**src/rtl/symbol_round_ctrl_if.sv**
```systemverilog
// rtl/symbol_round_ctrl_if.sv - answer-period handshake between the round controller and the answer block
interface symbol_round_ctrl_if;
   logic       answerSig;
   logic       postSig;
   logic [7:0] userCount;

   modport master (output answerSig, input postSig, input userCount);
   modport slave  (input answerSig, output postSig, output userCount);
endinterface

```
**src/rtl/symbol_round_ctrl.sv**
```systemverilog
// rtl/symbol_round_ctrl.sv - game-round controller: target pick, LFSR symbol stream, answer handshake, scoring
module symbol_round_ctrl #(
   parameter int          SYMS_PER_ROUND = 8,
   parameter int          NUM_ROUNDS     = 4,
   parameter int          POST_TIMEOUT   = 10,
   parameter logic [15:0] LFSR_SEED      = 16'hACE1
) (
   input  logic                       Clk100M,
   input  logic                       rstN,
   input  logic                       tick1Hz,
   input  logic                       start,
   symbol_round_ctrl_if.master        ans,
   output logic [1:0]                 symbolOut,
   output logic                       symbolValid,
   output logic [1:0]                 targetSym,
   output logic [7:0]                 trueCount,
   output logic [3:0]                 score,
   output logic [3:0]                 roundNum,
   output logic                       lastCorrect,
   output logic                       gameOver
);

   localparam int          WW         = $clog2(POST_TIMEOUT + 1);
   localparam logic [7:0]  SYMS_LIM   = 8'(SYMS_PER_ROUND);
   localparam logic [3:0]  ROUNDS_LIM = 4'(NUM_ROUNDS);
   localparam logic [WW-1:0] POST_LIM = WW'(POST_TIMEOUT);

   typedef enum logic [2:0] {
      S_IDLE, S_ARM, S_SHOW, S_ASK, S_WAIT, S_SCORE, S_DONE
   } state_t;

   state_t        state, stateNext;
   logic [15:0]   lfsr;
   logic [15:0]   lfsrNext;
   logic [1:0]    sym;
   logic [7:0]    symCnt;
   logic [WW-1:0] waitCnt;
   logic [WW-1:0] waitInc;
   logic          hit;
   logic          showDone;
   logic          waitExpired;

   // Fibonacci taps 16,14,13,11; the displayed symbol is taken before the shift.
   assign lfsrNext    = {lfsr[14:0], lfsr[15] ^ lfsr[13] ^ lfsr[12] ^ lfsr[10]};
   assign sym         = lfsr[1:0];
   assign waitInc     = waitCnt + 1'b1;
   assign showDone    = (symCnt >= SYMS_LIM);
   assign waitExpired = tick1Hz && (waitInc == POST_LIM);

   always_ff @(posedge Clk100M or negedge rstN) begin
      if (!rstN) state <= S_IDLE;
      else       state <= stateNext;
   end

   always_comb begin
      stateNext = state;
      case (state)
         S_IDLE:  if (start) stateNext = S_ARM;
         S_ARM:   stateNext = S_SHOW;
         S_SHOW:  if (tick1Hz && showDone) stateNext = S_ASK;
         S_ASK:   stateNext = S_WAIT;
         S_WAIT:  if (ans.postSig || waitExpired) stateNext = S_SCORE;
         S_SCORE: stateNext = (roundNum == ROUNDS_LIM) ? S_DONE : S_ARM;
         S_DONE:  if (start) stateNext = S_ARM;
         default: stateNext = S_IDLE;
      endcase
   end

   always_ff @(posedge Clk100M or negedge rstN) begin
      if (!rstN) begin
         lfsr          <= LFSR_SEED;
         symCnt        <= '0;
         waitCnt       <= '0;
         hit           <= 1'b0;
         ans.answerSig <= 1'b0;
         symbolOut     <= '0;
         symbolValid   <= 1'b0;
         targetSym     <= '0;
         trueCount     <= '0;
         score         <= '0;
         roundNum      <= '0;
         lastCorrect   <= 1'b0;
         gameOver      <= 1'b0;
      end else begin
         // Decoding the next state keeps both strobes aligned exactly to their state.
         ans.answerSig <= (stateNext == S_ASK);
         gameOver      <= (stateNext == S_DONE);
         case (state)
            S_ARM: begin
               targetSym <= sym;
               lfsr      <= lfsrNext;
               trueCount <= '0;
               symCnt    <= '0;
               roundNum  <= roundNum + 4'd1;
            end
            S_SHOW: begin
               if (tick1Hz) begin
                  if (!showDone) begin
                     symbolOut   <= sym;
                     symbolValid <= 1'b1;
                     lfsr        <= lfsrNext;
                     symCnt      <= symCnt + 8'd1;
                     if (sym == targetSym) trueCount <= trueCount + 8'd1;
                  end else begin
                     symbolValid <= 1'b0;
                  end
               end
            end
            S_ASK: waitCnt <= '0;
            S_WAIT: begin
               // A postSig arriving with the final tick still counts as an answer.
               if (ans.postSig) begin
                  hit <= (ans.userCount == trueCount);
               end else if (tick1Hz) begin
                  waitCnt <= waitInc;
                  if (waitInc == POST_LIM) hit <= 1'b0;
               end
            end
            S_SCORE: begin
               lastCorrect <= hit;
               if (hit && (score != 4'hF)) score <= score + 4'd1;
            end
            S_DONE: begin
               if (start) begin
                  score       <= '0;
                  roundNum    <= '0;
                  lastCorrect <= 1'b0;
               end
            end
            default: ;
         endcase
      end
   end

endmodule

```
**src/flat_wrapper.sv**
```systemverilog
// flat-port wrapper written by rule: the top's interface ports become plain ports
module symbol_round_ctrl_flat 
#(
   parameter int          SYMS_PER_ROUND = 8,
   parameter int          NUM_ROUNDS     = 4,
   parameter int          POST_TIMEOUT   = 10,
   parameter logic [15:0] LFSR_SEED      = 16'hACE1
)
  (Clk100M, rstN, tick1Hz, start, symbolOut, symbolValid, targetSym, trueCount, score, roundNum, lastCorrect, gameOver, ans_answerSig, ans_postSig, ans_userCount);
  symbol_round_ctrl_if ans_i ();
  input  logic Clk100M;
  input  logic rstN;
  input  logic tick1Hz;
  input  logic start;
  output logic [1:0] symbolOut;
  output logic symbolValid;
  output logic [1:0] targetSym;
  output logic [7:0] trueCount;
  output logic [3:0] score;
  output logic [3:0] roundNum;
  output logic lastCorrect;
  output logic gameOver;
  output wire logic [$bits(ans_i.answerSig)-1:0] ans_answerSig;
  input wire logic [$bits(ans_i.postSig)-1:0] ans_postSig;
  input wire logic [$bits(ans_i.userCount)-1:0] ans_userCount;
  assign ans_answerSig = ans_i.answerSig;
  assign ans_i.postSig = ans_postSig;
  assign ans_i.userCount = ans_userCount;
  symbol_round_ctrl #(.SYMS_PER_ROUND(SYMS_PER_ROUND), .NUM_ROUNDS(NUM_ROUNDS), .POST_TIMEOUT(POST_TIMEOUT), .LFSR_SEED(LFSR_SEED)) u_core (.Clk100M(Clk100M), .rstN(rstN), .tick1Hz(tick1Hz), .start(start), .ans(ans_i), .symbolOut(symbolOut), .symbolValid(symbolValid), .targetSym(targetSym), .trueCount(trueCount), .score(score), .roundNum(roundNum), .lastCorrect(lastCorrect), .gameOver(gameOver));
endmodule
```
**config.mk**
```make
export PLATFORM = asap7
export DESIGN_NAME = symbol_round_ctrl_flat
export DESIGN_NICKNAME = d
export VERILOG_FILES = /design/src/rtl/symbol_round_ctrl_if.sv /design/src/rtl/symbol_round_ctrl.sv /design/src/flat_wrapper.sv
export SDC_FILE = /design/constraint.sdc
export NUM_CORES = 1
export LEC_CHECK = 0
export ABC_CLOCK_PERIOD_IN_PS = 485
export BUFFER_PORTS_ARGS = -buffer_cell BUFx2_ASAP7_75t_R
export CORE_ASPECT_RATIO = 1.2
export CORE_MARGIN = 2
export CORE_UTILIZATION = 59
export CORNER = WC
export CTS_BUF_LIST = BUFx16f_ASAP7_75t_R
export DETAILED_ROUTE_END_ITERATION = 12
export HOLD_SLACK_MARGIN = 6.0
export PLACE_DENSITY = 0.9
export REMOVE_ABC_BUFFERS = 1
export SLEW_MARGIN = 5
export SYNTH_ARGS = -nofsm -noshare
export SYNTH_HDL_FRONTEND = slang
export SYNTH_SLANG_ARGS = --single-unit
```
**constraint.sdc**
```tcl
# times in ps, capacitances in fF
create_clock -name Clk100M -period 485 [get_ports Clk100M]
set_input_delay 72.75 -clock Clk100M [delete_from_list [all_inputs] [get_ports Clk100M]]
set_output_delay 72.75 -clock Clk100M [all_outputs]
set_load 5 [all_outputs]
```
# --- Word level (Yosys, flattened, before mapping) ---
# Index checks and enable logic that the tools add are counted.
word_totals:
  register_bits: 56
  input_bits: 13
  out_inout_bits: 24
  elab_cells: 93
classes:
  add_sub_neg: 5
  order_cmp: 1
  eq_ne: 20
  n_mux: 28
  bitwise: 4
  n_reduce_logical: 21
op_table:
  columns: ["operator", "count"]
  rows:
  - ["$mux W8", 5]
  - ["$mux W16", 2]
  - ["$pmux W16 S2", 1]
  - ["$pmux W8 S2", 2]
  - ["$pmux W4 S2", 3]
  - ["$pmux W3 S6", 1]
  - ["$add A8 B1 Y8 const B", 2]
  - ["$mux W4", 4]
  - ["$reduce_and A3 Y1", 5]
  - ["$add A4 B1 Y4 const B", 3]
  - ["$eq A3 B3 Y1 const B", 4]
  - ["$mux W3", 4]
  - ["$reduce_bool A2 Y1", 6]
  - ["$ne A2 B2 Y1 const B", 5]
  - ["$eq A3 B2 Y1 const B", 3]
  - ["$eq A8 B8 Y1", 1]
  - ["$ge A8 B4 Y1 const B", 1]
  - ["$reduce_and A2 Y1", 3]
  - ["$mux W1", 5]
  - ["$eq A4 B3 Y1 const B", 1]
  - ["$eq A4 B4 Y1 const B", 1]
  - ["$ne A2 B1 Y1 const B", 2]
  - ["$ne A4 B4 Y1 const B", 1]
  - ["$reduce_and A4 Y1", 1]
  - ["other kinds (9)", 13]

# --- Longest topological paths before layout ---
# Gate-level depths: netlist of the first run.
logic_depth:
  word_depth: 7
  mapped_depth: 7
  mapped_depth_nobuf: 5

# --- Worst setup path after synthesis of the first run ---
# Ideal clock, no wire load.
synth_path:
  path_type: "reg-to-reg"
  from: "register u_core.state[1]"
  to: "register u_core.trueCount[6]"
  setup_ps: 10.6
  t_arrival_ps: 432.0
  required_ps: 474.4
  setup_slack_ps: 42.5
  stages_incl_launch_ff: 8
  n_path_buf: 2
  synth_period_minus_slack_ps: 442.5
  path_cell_list: "DFFASRHQNx1 -> INVx1 -> AND5x2 -> BUFx12f -> NOR2x2 -> OR4x1 -> OA211x2 -> BUFx6f"
synth_between:
  elab_chain_cells: 3
  elab_cells_between_ends: 8
  classes_between: "eq/ne (5); mux (1); reduce/logical (2)"
synth_lines:
  columns: ["element", "line_no", "rtl"]
  rows:
  - ["start, declared", "symbol_round_ctrl.sv:32", "state_t state, stateNext;"]
  - ["start signal, assigned", "symbol_round_ctrl.sv:52", "else state <= stateNext;"]
  - ["$eq A3 B2 Y1 / $eq A3 B1 Y1 (equally long branches)", "symbol_round_ctrl.sv:88", "case (state)"]
  - ["$ne A2 B1 Y1 (no line), or another cell as far along", null, null]
  - ["$reduce_and A4 Y1 (no line)", null, null]
  - ["end signal, assigned", "symbol_round_ctrl.sv:103", "if (sym == targetSym) trueCount <= trueCount + 8'd1;"]
  - ["end, declared", "symbol_round_ctrl.sv:16", "output logic [7:0] trueCount,"]
# Several ways; a longest one is shown, not always the timed one.
# A chain may end at the register's enable or synchronous reset.

# --- Worst setup path in the final report of the first run ---
layout_path:
  from: "register u_core.state[1]"
  to: "register u_core.symCnt[1]"
layout_between:
  elab_chain_cells: 3
  elab_cells_between_ends: 7
  classes_between: "eq/ne (4); mux (1); reduce/logical (2)"
layout_lines:
  columns: ["element", "line_no", "rtl"]
  rows:
  - ["$eq A3 B2 Y1 / $eq A3 B1 Y1 (equally long branches)", "symbol_round_ctrl.sv:88", null]
  - ["$ne A2 B2 Y1 (no line) / $reduce_bool A2 Y1 (equally long branches)", null, null]
  - ["$reduce_and A3 Y1 (no line)", null, null]
  - ["end signal, assigned", "symbol_round_ctrl.sv:102", "symCnt <= symCnt + 8'd1;"]
  - ["end, declared", "symbol_round_ctrl.sv:36", "logic [7:0] symCnt;"]
# Several ways; a longest one is shown, not always the timed one.

==> results of run 1 <==
[cells in the final DEF (no fill, tap or decap), drive strengths merged, types with 14 or more instances in the layout]
cell,Yosys,layout
NOR2,17,17
DFFASRHQN,56,56
AND2,20,20
OR3,14,14
AOI21,18,18
BUF,15,49
TIEHI,1,56
INV,39,42
NAND2,14,14
[power by group]
part	internal, uW	switching [uW]	total, uW
Sequential	138	32.4	170
Clock	56.9	37.3	94.3
Combinational	87.6	110	197
Total	282	179	462
[sequential cells by signal, summed over array words and instances (netlist names)]
name,count
u_core.symbolValid,1
u_core.state,3
u_core.lastCorrect,1
u_core.waitCnt,4
u_core.symbolOut,2
u_core.symCnt,8
u_core.trueCount,8
u_core.targetSym,2
u_core.ans.answerSig,1
u_core.hit,1
u_core.lfsr,16
u_core.gameOver,1
u_core.score,4
u_core.roundNum,4
[routing by layer]
layer	global-route usage (%)	vias to the layer above	share of wire, %
M1	-	1061	-
M2	12.5	1598	32
M3	14.1	156	56
M4	2.06	32	8.7
M5	1.96	0	3.5
M6	0	0	0
M7	0	-	0
[cell families after synthesis]
| kind of cell | count (synthesis) | share of synthesized area (%) |
|---|---|---|
| AOI/OAI and AO/OA | 60 | 15.7 |
| other | 1 | 0.102 |
| DFF | 56 | 49.5 |
| and+or+nand+nor | 98 | 21.7 |
| buffers and inverters | 54 | 7.32 |
| xor gates and xnor gates | 15 | 5.61 |
[through the flow]
| step | total power, uW | area (um^2) | setup slack [ps] | util (%) | hold WS (ps) |
|---|---|---|---|---|---|
| final | 462 | 50.8 | 20.1 | 73.8 | 43.9 |
| after global routing | 478 | 50.8 | 9.09 | 73.8 | 44.3 |
| after CTS | 463 | 50.8 | 26.7 | 73.8 | 42.3 |
| after detailed placement | 368 | 49.0 | 29.3 | 71.2 | 82.6 |
| after global placement | 363 | 49.0 | 38.0 | 71.2 | 81.7 |
| after floorplan | 324 | 43.8 | -79.1 | - | 29.9 |
[final cells by class]
type	count	area share (%)
well taps	66	3.79
clock buffers	5	3.16
tie cells	56	4.82
inverters	39	3.36
clock inverters	3	0.345
repair buffers	44	6.38
multi-input cells	173	36.3
flip-flops and latches	56	41.8
[worst max-delay path, cell delays in order (launching register included)]
cell,delay (ps)
DFFASRHQNx1,126
INVx1,63
AND5x2,84
NOR2x2,39
BUFx3,56
OAI21x1,22
AND3x1,41
[how the worst max path moves through the flow]
stage	to	depth (start not counted)
floorplan	u_core.trueCount[6]	5
global placement	u_core.symCnt[1]	6
detailed placement	u_core.lfsr[2]	6
CTS	u_core.symCnt[1]	6
global route	u_core.lfsr[1]	6
finish	u_core.symCnt[1]	6
==> impl_metrics.ini, run 1 <==
[synthesis]
yosys-top-cells-area = DFFASRHQNx1 50%, AOI21x1 4.9%, AND2x2 4.1%, INVx1 4.0%, XOR2x2 3.7%
synthTopCellsByCount = 56 x DFFASRHQNx1, 39 x INVx1, 20 x AND2x2, 18 x AOI21x1, 16 x NOR2x1
synth_top_area_share_pct = 49.5
syn_area_per_cell_um2 = 0.151
async_flop_share_pct = 100
yosys.area.top_type = DFFASRHQNx1
yosysSeqAreaShare_pct = 49.5
syn_inst = 284
syn_area_um2 = 42.9
ys_ff_latch = 56
ys_warn_count = 1
synth.most_common_cell = DFFASRHQNx1
synth_cell_type_count = 31
synth_flop_cell = DFFASRHQNx1

[outcome]
status = completed

[worst_hold_path]
hp-class = input pin to flip-flop
min_from = start
min_to = u_core.gameOver
hold_depth = 2

[cts]
post_cts.repair.setup_buffers = 0
clk_latency_ps = 57
clk_pin_slew_ps = 17
cts_buffer_depth = 2
numCtsBuffers = 5
post_cts_resized = 0
cts_tree = done
cts_hold_buf = 0
cts_root_buffer = BUFx16f
cts_sinks = 56
ctsHtreeMaxLevel = 2

[layout]
finalNetCount = 388
area_delta_synth_final_pct = 18.5
multi_input_area_um2 = 18.4
layout-drive-gt1-share_pct = 29.8
fillers = 333
fin_cells = 442
regArea_um2 = 21.2
diodes = 0

[die]
start_util_pct = 62.3
coreArea_um2 = 68.8
rows = 33
ios = 37
dieWidth_um = 11.8
dieArea_um2 = 157
die_y_um = 13.3

[worst_setup_path]
path_class = flip-flop to flip-flop
r2r_slack_ps = 20
timing.rr.end = u_core.symCnt[1]
worstRegToRegCells = 6
required_ps = 510
timing.rr.start = u_core.state[1]
cp-start-kind = flip-flop
cp_max_fo = 14
critPathArrivalTime_ps = 489
crit_start = u_core.state[1]
cp-end-kind = flip-flop

[detailed_routing]
wl_m2_um = 255
first_pass_iters = 6
routed_wl_um = 797
wire_per_inst_um = 1.80
drt_drc_violations_left = 0
wl_m4_um = 69
drtIter0Drc = 108
dr_total_vias = 2847
drt.antenna.violating_nets = 0
routed_via_density = 6.44
dr_wl_m3_um = 444

[placed_design]
dp_hpwl_um = 619
gp_congestion = 0.578
placement.io_buffers = 36
dp_cells = 434

[timing]
grt_setup_unrepaired = false
tns_ps = 0
fin_crit_sh_pct = 95.8
fmax_ghz = 2.15
hold_violations = 0
fin_crit_ps = 465
max_slew_margin_pct = 31.0
report.final.slew_viol_count = 0
finalClockSkew_ps = 3.90
setup_violations = 0
tightest_slew_ps = 221

[power_and_ir_drop]
ir_worst_vdd_mv = 2.52
power_density_mw_per_mm2 = 9100
power_leakage_uw = 0.503

[global_routing]
grt_max_degree = 43
grt_overflow = 0
grt_pass1_wl_um = 1310
grt_pass1_vias = 2713
grt_usage_pct = 6.34

[flow_run]
cap_violations = 0
Power figures use the tool's default switching activity.
==> run 2, diff against run 1 <==
--- a/config.mk
+++ b/config.mk
@@ -13,6 +13,7 @@
 export CORNER = WC
 export CTS_BUF_LIST = BUFx16f_ASAP7_75t_R
 export DETAILED_ROUTE_END_ITERATION = 12
+export GPL_TIMING_DRIVEN = 0
 export HOLD_SLACK_MARGIN = 6.0
 export PLACE_DENSITY = 0.9
 export REMOVE_ABC_BUFFERS = 1
==> impl_metrics.ini, run 2 (same netlist as run 1, synthesis figures left out) <==
[detailed_routing]
wl_m4_um = 76
dr_wl_m3_um = 433
first_pass_iters = 3
drt_drc_violations_left = 0
routed_wl_um = 785
dr_total_vias = 2877
routed_via_density = 6.51
drt.antenna.violating_nets = 0
drtIter0Drc = 143
wl_m2_um = 241
wire_per_inst_um = 1.78

[worst_setup_path]
critical_path.max_stage_delay_ps = 100
cpMostUsedCell = AND5x2
required_ps = 508
cp-end-kind = flip-flop
path_cells = AND5x2 -> AND5x2 -> NOR2x1 -> AND2x2 -> AOI21x1
slowest_stage = DFFASRHQNx1
path_class = flip-flop to flip-flop
cp-start-kind = flip-flop
critPathArrivalTime_ps = 495
cp_max_fo = 12
worstRegToRegCells = 5

[timing]
fin_crit_ps = 472
setup_violations = 0
hold_violations = 0
finalClockSkew_ps = 3.66
report.final.slew_viol_count = 0
max_slew_margin_pct = 56.4
fmax_ghz = 2.12
fin_crit_sh_pct = 97.3
grt_setup_unrepaired = false
tightest_slew_ps = 140
tns_ps = 0

[layout]
top_register = u_core.lfsr
finalNetCount = 388
largest_reg_flops = 16
diodes = 0
multi_input_area_um2 = 18.7
regArea_um2 = 21.2
area_delta_synth_final_pct = 19.7
top_regs = u_core.lfsr x16, u_core.symCnt x8, u_core.trueCount x8
final_cell_mix = 56 x DFFASRHQNx1, 56 x TIEHIx1, 40 x BUFx2, 39 x INVx1, 20 x AND2x2
fillers = 326
layout-drive-gt1-share_pct = 29.8

[cts]
cts_tree = done
cts_hold_buf = 0
cts_sinks = 56
clk_latency_ps = 57
cts_root_buffer = BUFx16f
cts_buffer_depth = 2
numCtsBuffers = 5
clk_pin_slew_ps = 18
ctsHtreeMaxLevel = 2

[die]
dieWidth_um = 11.8
start_util_pct = 62.3
dieArea_um2 = 157
ios = 37
die_y_um = 13.3
rows = 33
coreArea_um2 = 68.8

[power_and_ir_drop]
p_sw_uw = 180
clkPwrFrac_pct = 20.4
p_int_uw = 283
ir_worst_vdd_mv = 3.34
netSwitchingFraction_pct = 38.9
p_comb_share_pct = 43.1
power_frac_seq_pct = 36.4
power_leakage_uw = 0.513
power_density_mw_per_mm2 = 9050
p_total_uw = 464

[global_routing]
grt_pass1_vias = 2728
grt_pass1_wl_um = 1280
grt_overflow = 0
grt_usage_pct = 6.18
grt_max_degree = 22

[outcome]
status = completed

[flow_run]
cap_violations = 0

[placed_design]
placement.io_buffers = 36
gp_congestion = 0.591
dp_hpwl_um = 588

[worst_hold_path]
hp-class = input pin to asynchronous set/reset pin
==> run 2: cell types whose count changed in the layout (fill, tap and decap cells not counted) <==
cell / previous run / this run
BUFx12f: 0 / 2
BUFx2: 42 / 40
AND3x1: 13 / 12
AND3x4: 0 / 1
BUFx3: 2 / 1
INVx2: 3 / 2
INVx3: 0 / 1
NOR2x1: 16 / 17
OR2x2: 4 / 3
OR2x4: 0 / 1
==> run 2: critical path, delay by kind of cell, from the launching register on <==
| kind | cells | cell delay, ps |
|---|---|---|
| simple gates | 4 | 315 |
| flops | 1 | 100 |
| compound gates | 1 | 18 |
==> run 2: path summary, 6_finish.rpt <==
check	start	end	slack [ps]
max	u_core.symCnt[6]	u_core.lfsr[14]	13
min	rstN	u_core.score[1]	19
max reg2reg	u_core.symCnt[6]	u_core.lfsr[14]	13
min reg2reg	u_core.lfsr[2]	u_core.lfsr[3]	82
max in group asynchronous	rstN	u_core.lfsr[5]	327
min in group Clk100M	start	u_core.gameOver	45
==> run 2: what timing repair did <==
item | CTS | global route
gates resized for setup | 4 | 0
setup buffers | 0 | 5
pin swaps | 2 | 0
gates cloned | 1 | 0
setup endpoints to repair | 32 | 13
==> run 2: power by group through the flow <==
stage	clock, uW	combinational (uW)	sequential, uW
after floorplan	0	156	167
after global placement	0	185	172
after detailed placement	0	190	173
after CTS	95.0	193	172
after global routing	98.6	209	172
final	94.9	200	169
==> run 2: layer usage <==
layer  up-vias  track usage, %  share of wire [%]
M6           0               0                  0
M5           2            2.09                4.2
M1        1062               -                  -
M4          35            2.11                9.7
M2        1596            11.8                 31
M3         182            13.9                 55
M7           -               0                  0
==> run 2: area by class of cell <==
type,count,area share [%]
Clock buffer,5,3.13
Clock inverter,3,0.341
Inverter,39,3.35
Multi-Input combinational cell,174,36.4
Sequential cell,56,41.4
Tap cell,66,3.75
Tie cell,56,4.77
Timing Repair Buffer,43,6.88
==> run 2: per-stage QoR <==
| step | setup WS, ps | cells | cell area [um^2] | utilization, % | hold WS [ps] |
|---|---|---|---|---|---|
| 5_1_grt | 4.04 | 442 | 51.3 | 74.6 | 17.8 |
| 3_3_place_gp | -145 | 426 | 48.4 | 70.3 | 82.3 |
| 2_1_floorplan | -79.1 | 324 | 43.8 | - | 29.9 |
| 6_report | 12.9 | 442 | 51.3 | 74.6 | 18.6 |
| 4_1_cts | -0.571 | 437 | 50.9 | 74.0 | 18.7 |
| 3_5_place_dp | -152 | 428 | 48.9 | 71.1 | 82.1 |
==> run 3, diff against run 2 <==
--- a/config.mk
+++ b/config.mk
@@ -17,6 +17,7 @@
 export HOLD_SLACK_MARGIN = 6.0
 export PLACE_DENSITY = 0.9
 export REMOVE_ABC_BUFFERS = 1
+export SETUP_SLACK_MARGIN = 20.0
 export SLEW_MARGIN = 5
 export SYNTH_ARGS = -nofsm -noshare
 export SYNTH_HDL_FRONTEND = slang
==> impl_metrics.ini, run 3 (same netlist as run 1, synthesis figures left out) <==
[outcome]
status = completed

[global_routing]
grt_max_degree = 22
grt_pass1_wl_um = 1300
grt_pass1_vias = 2745
grt_usage_pct = 6.29
grt_overflow = 0

[die]
start_util_pct = 62.3
rows = 33
coreArea_um2 = 68.8
die_y_um = 13.3
ios = 37
dieArea_um2 = 157
dieWidth_um = 11.8

[cts]
cts_hold_buf = 0
ctsHtreeMaxLevel = 2
cts_buffer_depth = 2
cts_sinks = 56
numCtsBuffers = 5
clk_pin_slew_ps = 17
cts_tree = done
cts_root_buffer = BUFx16f
clk_latency_ps = 57

[layout]
final_cell_mix = 56 x DFFASRHQNx1, 56 x TIEHIx1, 39 x INVx1, 37 x BUFx2, 20 x AND2x2
fin_util_pct = 74.8
top_regs = u_core.lfsr x16, u_core.symCnt x8, u_core.trueCount x8
fin_cells = 441
finalNetCount = 387
fillers = 323
diodes = 0
largest_reg_flops = 16
top_register = u_core.lfsr
layout-drive-gt1-share_pct = 29.9
area_delta_synth_final_pct = 20.0

[power_and_ir_drop]
ir_worst_vdd_mv = 2.93
power_leakage_uw = 0.520
power_density_mw_per_mm2 = 9060
p_total_uw = 466

[worst_setup_path]
cp-end-kind = flip-flop
path_class = flip-flop to flip-flop
cp-start-kind = flip-flop
critPathArrivalTime_ps = 494
required_ps = 534
cp_max_fo = 11

[timing]
hold_ws_ps = 18.5
report.final.slew_viol_count = 0
finalClockSkew_ps = 3.13
max_slew_margin_pct = 59.6
tightest_slew_ps = 129
setup_ws_ps = 39.9
hold_violations = 0
fmax_ghz = 2.25
grt_setup_unrepaired = false
setup_violations = 0
fin_crit_sh_pct = 91.8
fin_crit_ps = 445

[detailed_routing]
routed_wl_um = 791
wire_per_inst_um = 1.79
drt.antenna.violating_nets = 0
first_pass_iters = 3
routed_via_density = 6.50
drt_drc_violations_left = 0
drtIter0Drc = 93
dr_total_vias = 2867

[placed_design]
dp_cells = 428
placement.io_buffers = 36
dp_hpwl_um = 588
dpl_worst_slack_ps = -152
gp_congestion = 0.591

[worst_hold_path]
hp-class = input pin to asynchronous set/reset pin

[flow_run]
cap_violations = 0
## run 3: changes by cell type in the layout (fill, tap and decap cells not counted), sizes merged
cell,delta
BUF,-1
## run 3: stage by stage
step / cell area [um^2] / TNS, ps
floorplan: 43.8 / -1190
global route: 51.4 / 0
global placement: 48.4 / -2927
detailed placement: 48.9 / -3136
CTS: 51.4 / 0
finish: 51.4 / 0
## run 3: layout make-up
type,count,area (um^2),share of cell area (%)
Sequential cell,56,21.2,41.3
Multi-Input combinational cell,174,18.8,36.5
Timing Repair Buffer,42,3.54,6.89
Tie cell,56,2.45,4.76
Tap cell,66,1.92,3.74
Inverter,39,1.72,3.34
Clock buffer,5,1.60,3.12
Clock inverter,3,0.175,0.340
## run 3: path summary, 6_finish.rpt
kind	start	to	slack, ps	cells after the start
setup / recovery	u_core.symCnt[6]	u_core.trueCount[6]	40	5
hold reg to reg	u_core.lfsr[2]	u_core.lfsr[3]	83	1
max in group asynchronous	rstN	u_core.lfsr[5]	327	3
hold / removal	rstN	u_core.score[1]	18	1
min in group Clk100M	start	u_core.gameOver	44	2
setup reg to reg	u_core.symCnt[6]	u_core.trueCount[6]	40	5
## run 3: layer usage
metal | vias to the layer above | global-route usage, % | routed length (um)
M5 | 0 | 2.04 | 33
M4 | 31 | 2.11 | 74
M7 | - | 0 | 0
M6 | 0 | 0 | 0
M1 | 1060 | - | -
M3 | 178 | 14.2 | 443
M2 | 1598 | 12.1 | 240
## run 3: worst max-delay path, stage by stage (launching register included)
cell	delay (ps)
DFFASRHQNx1	100
AND5x2	72
AND5x2	82
NOR2x2	53
OR4x1	70
OA211x2	58
## run 3: report_power, final
| group | total, uW | internal (uW) | leakage [uW] | switching (uW) |
|---|---|---|---|---|
| sequential | 168 | 137 | 0.129 | 30.6 |
| combinational | 203 | 89.7 | 0.353 | 113 |
| clock | 94.8 | 57.1 | 0.0375 | 37.8 |
## run 3: repair_timing
item / in CTS / in global routing
pin swaps: 2 / 0
gates resized for setup: 6 / 0
cloned: 1 / 0
setup buffers: 3 / 1
setup endpoints to repair: 34 / 2
hold endpoints to repair: 0 / 0
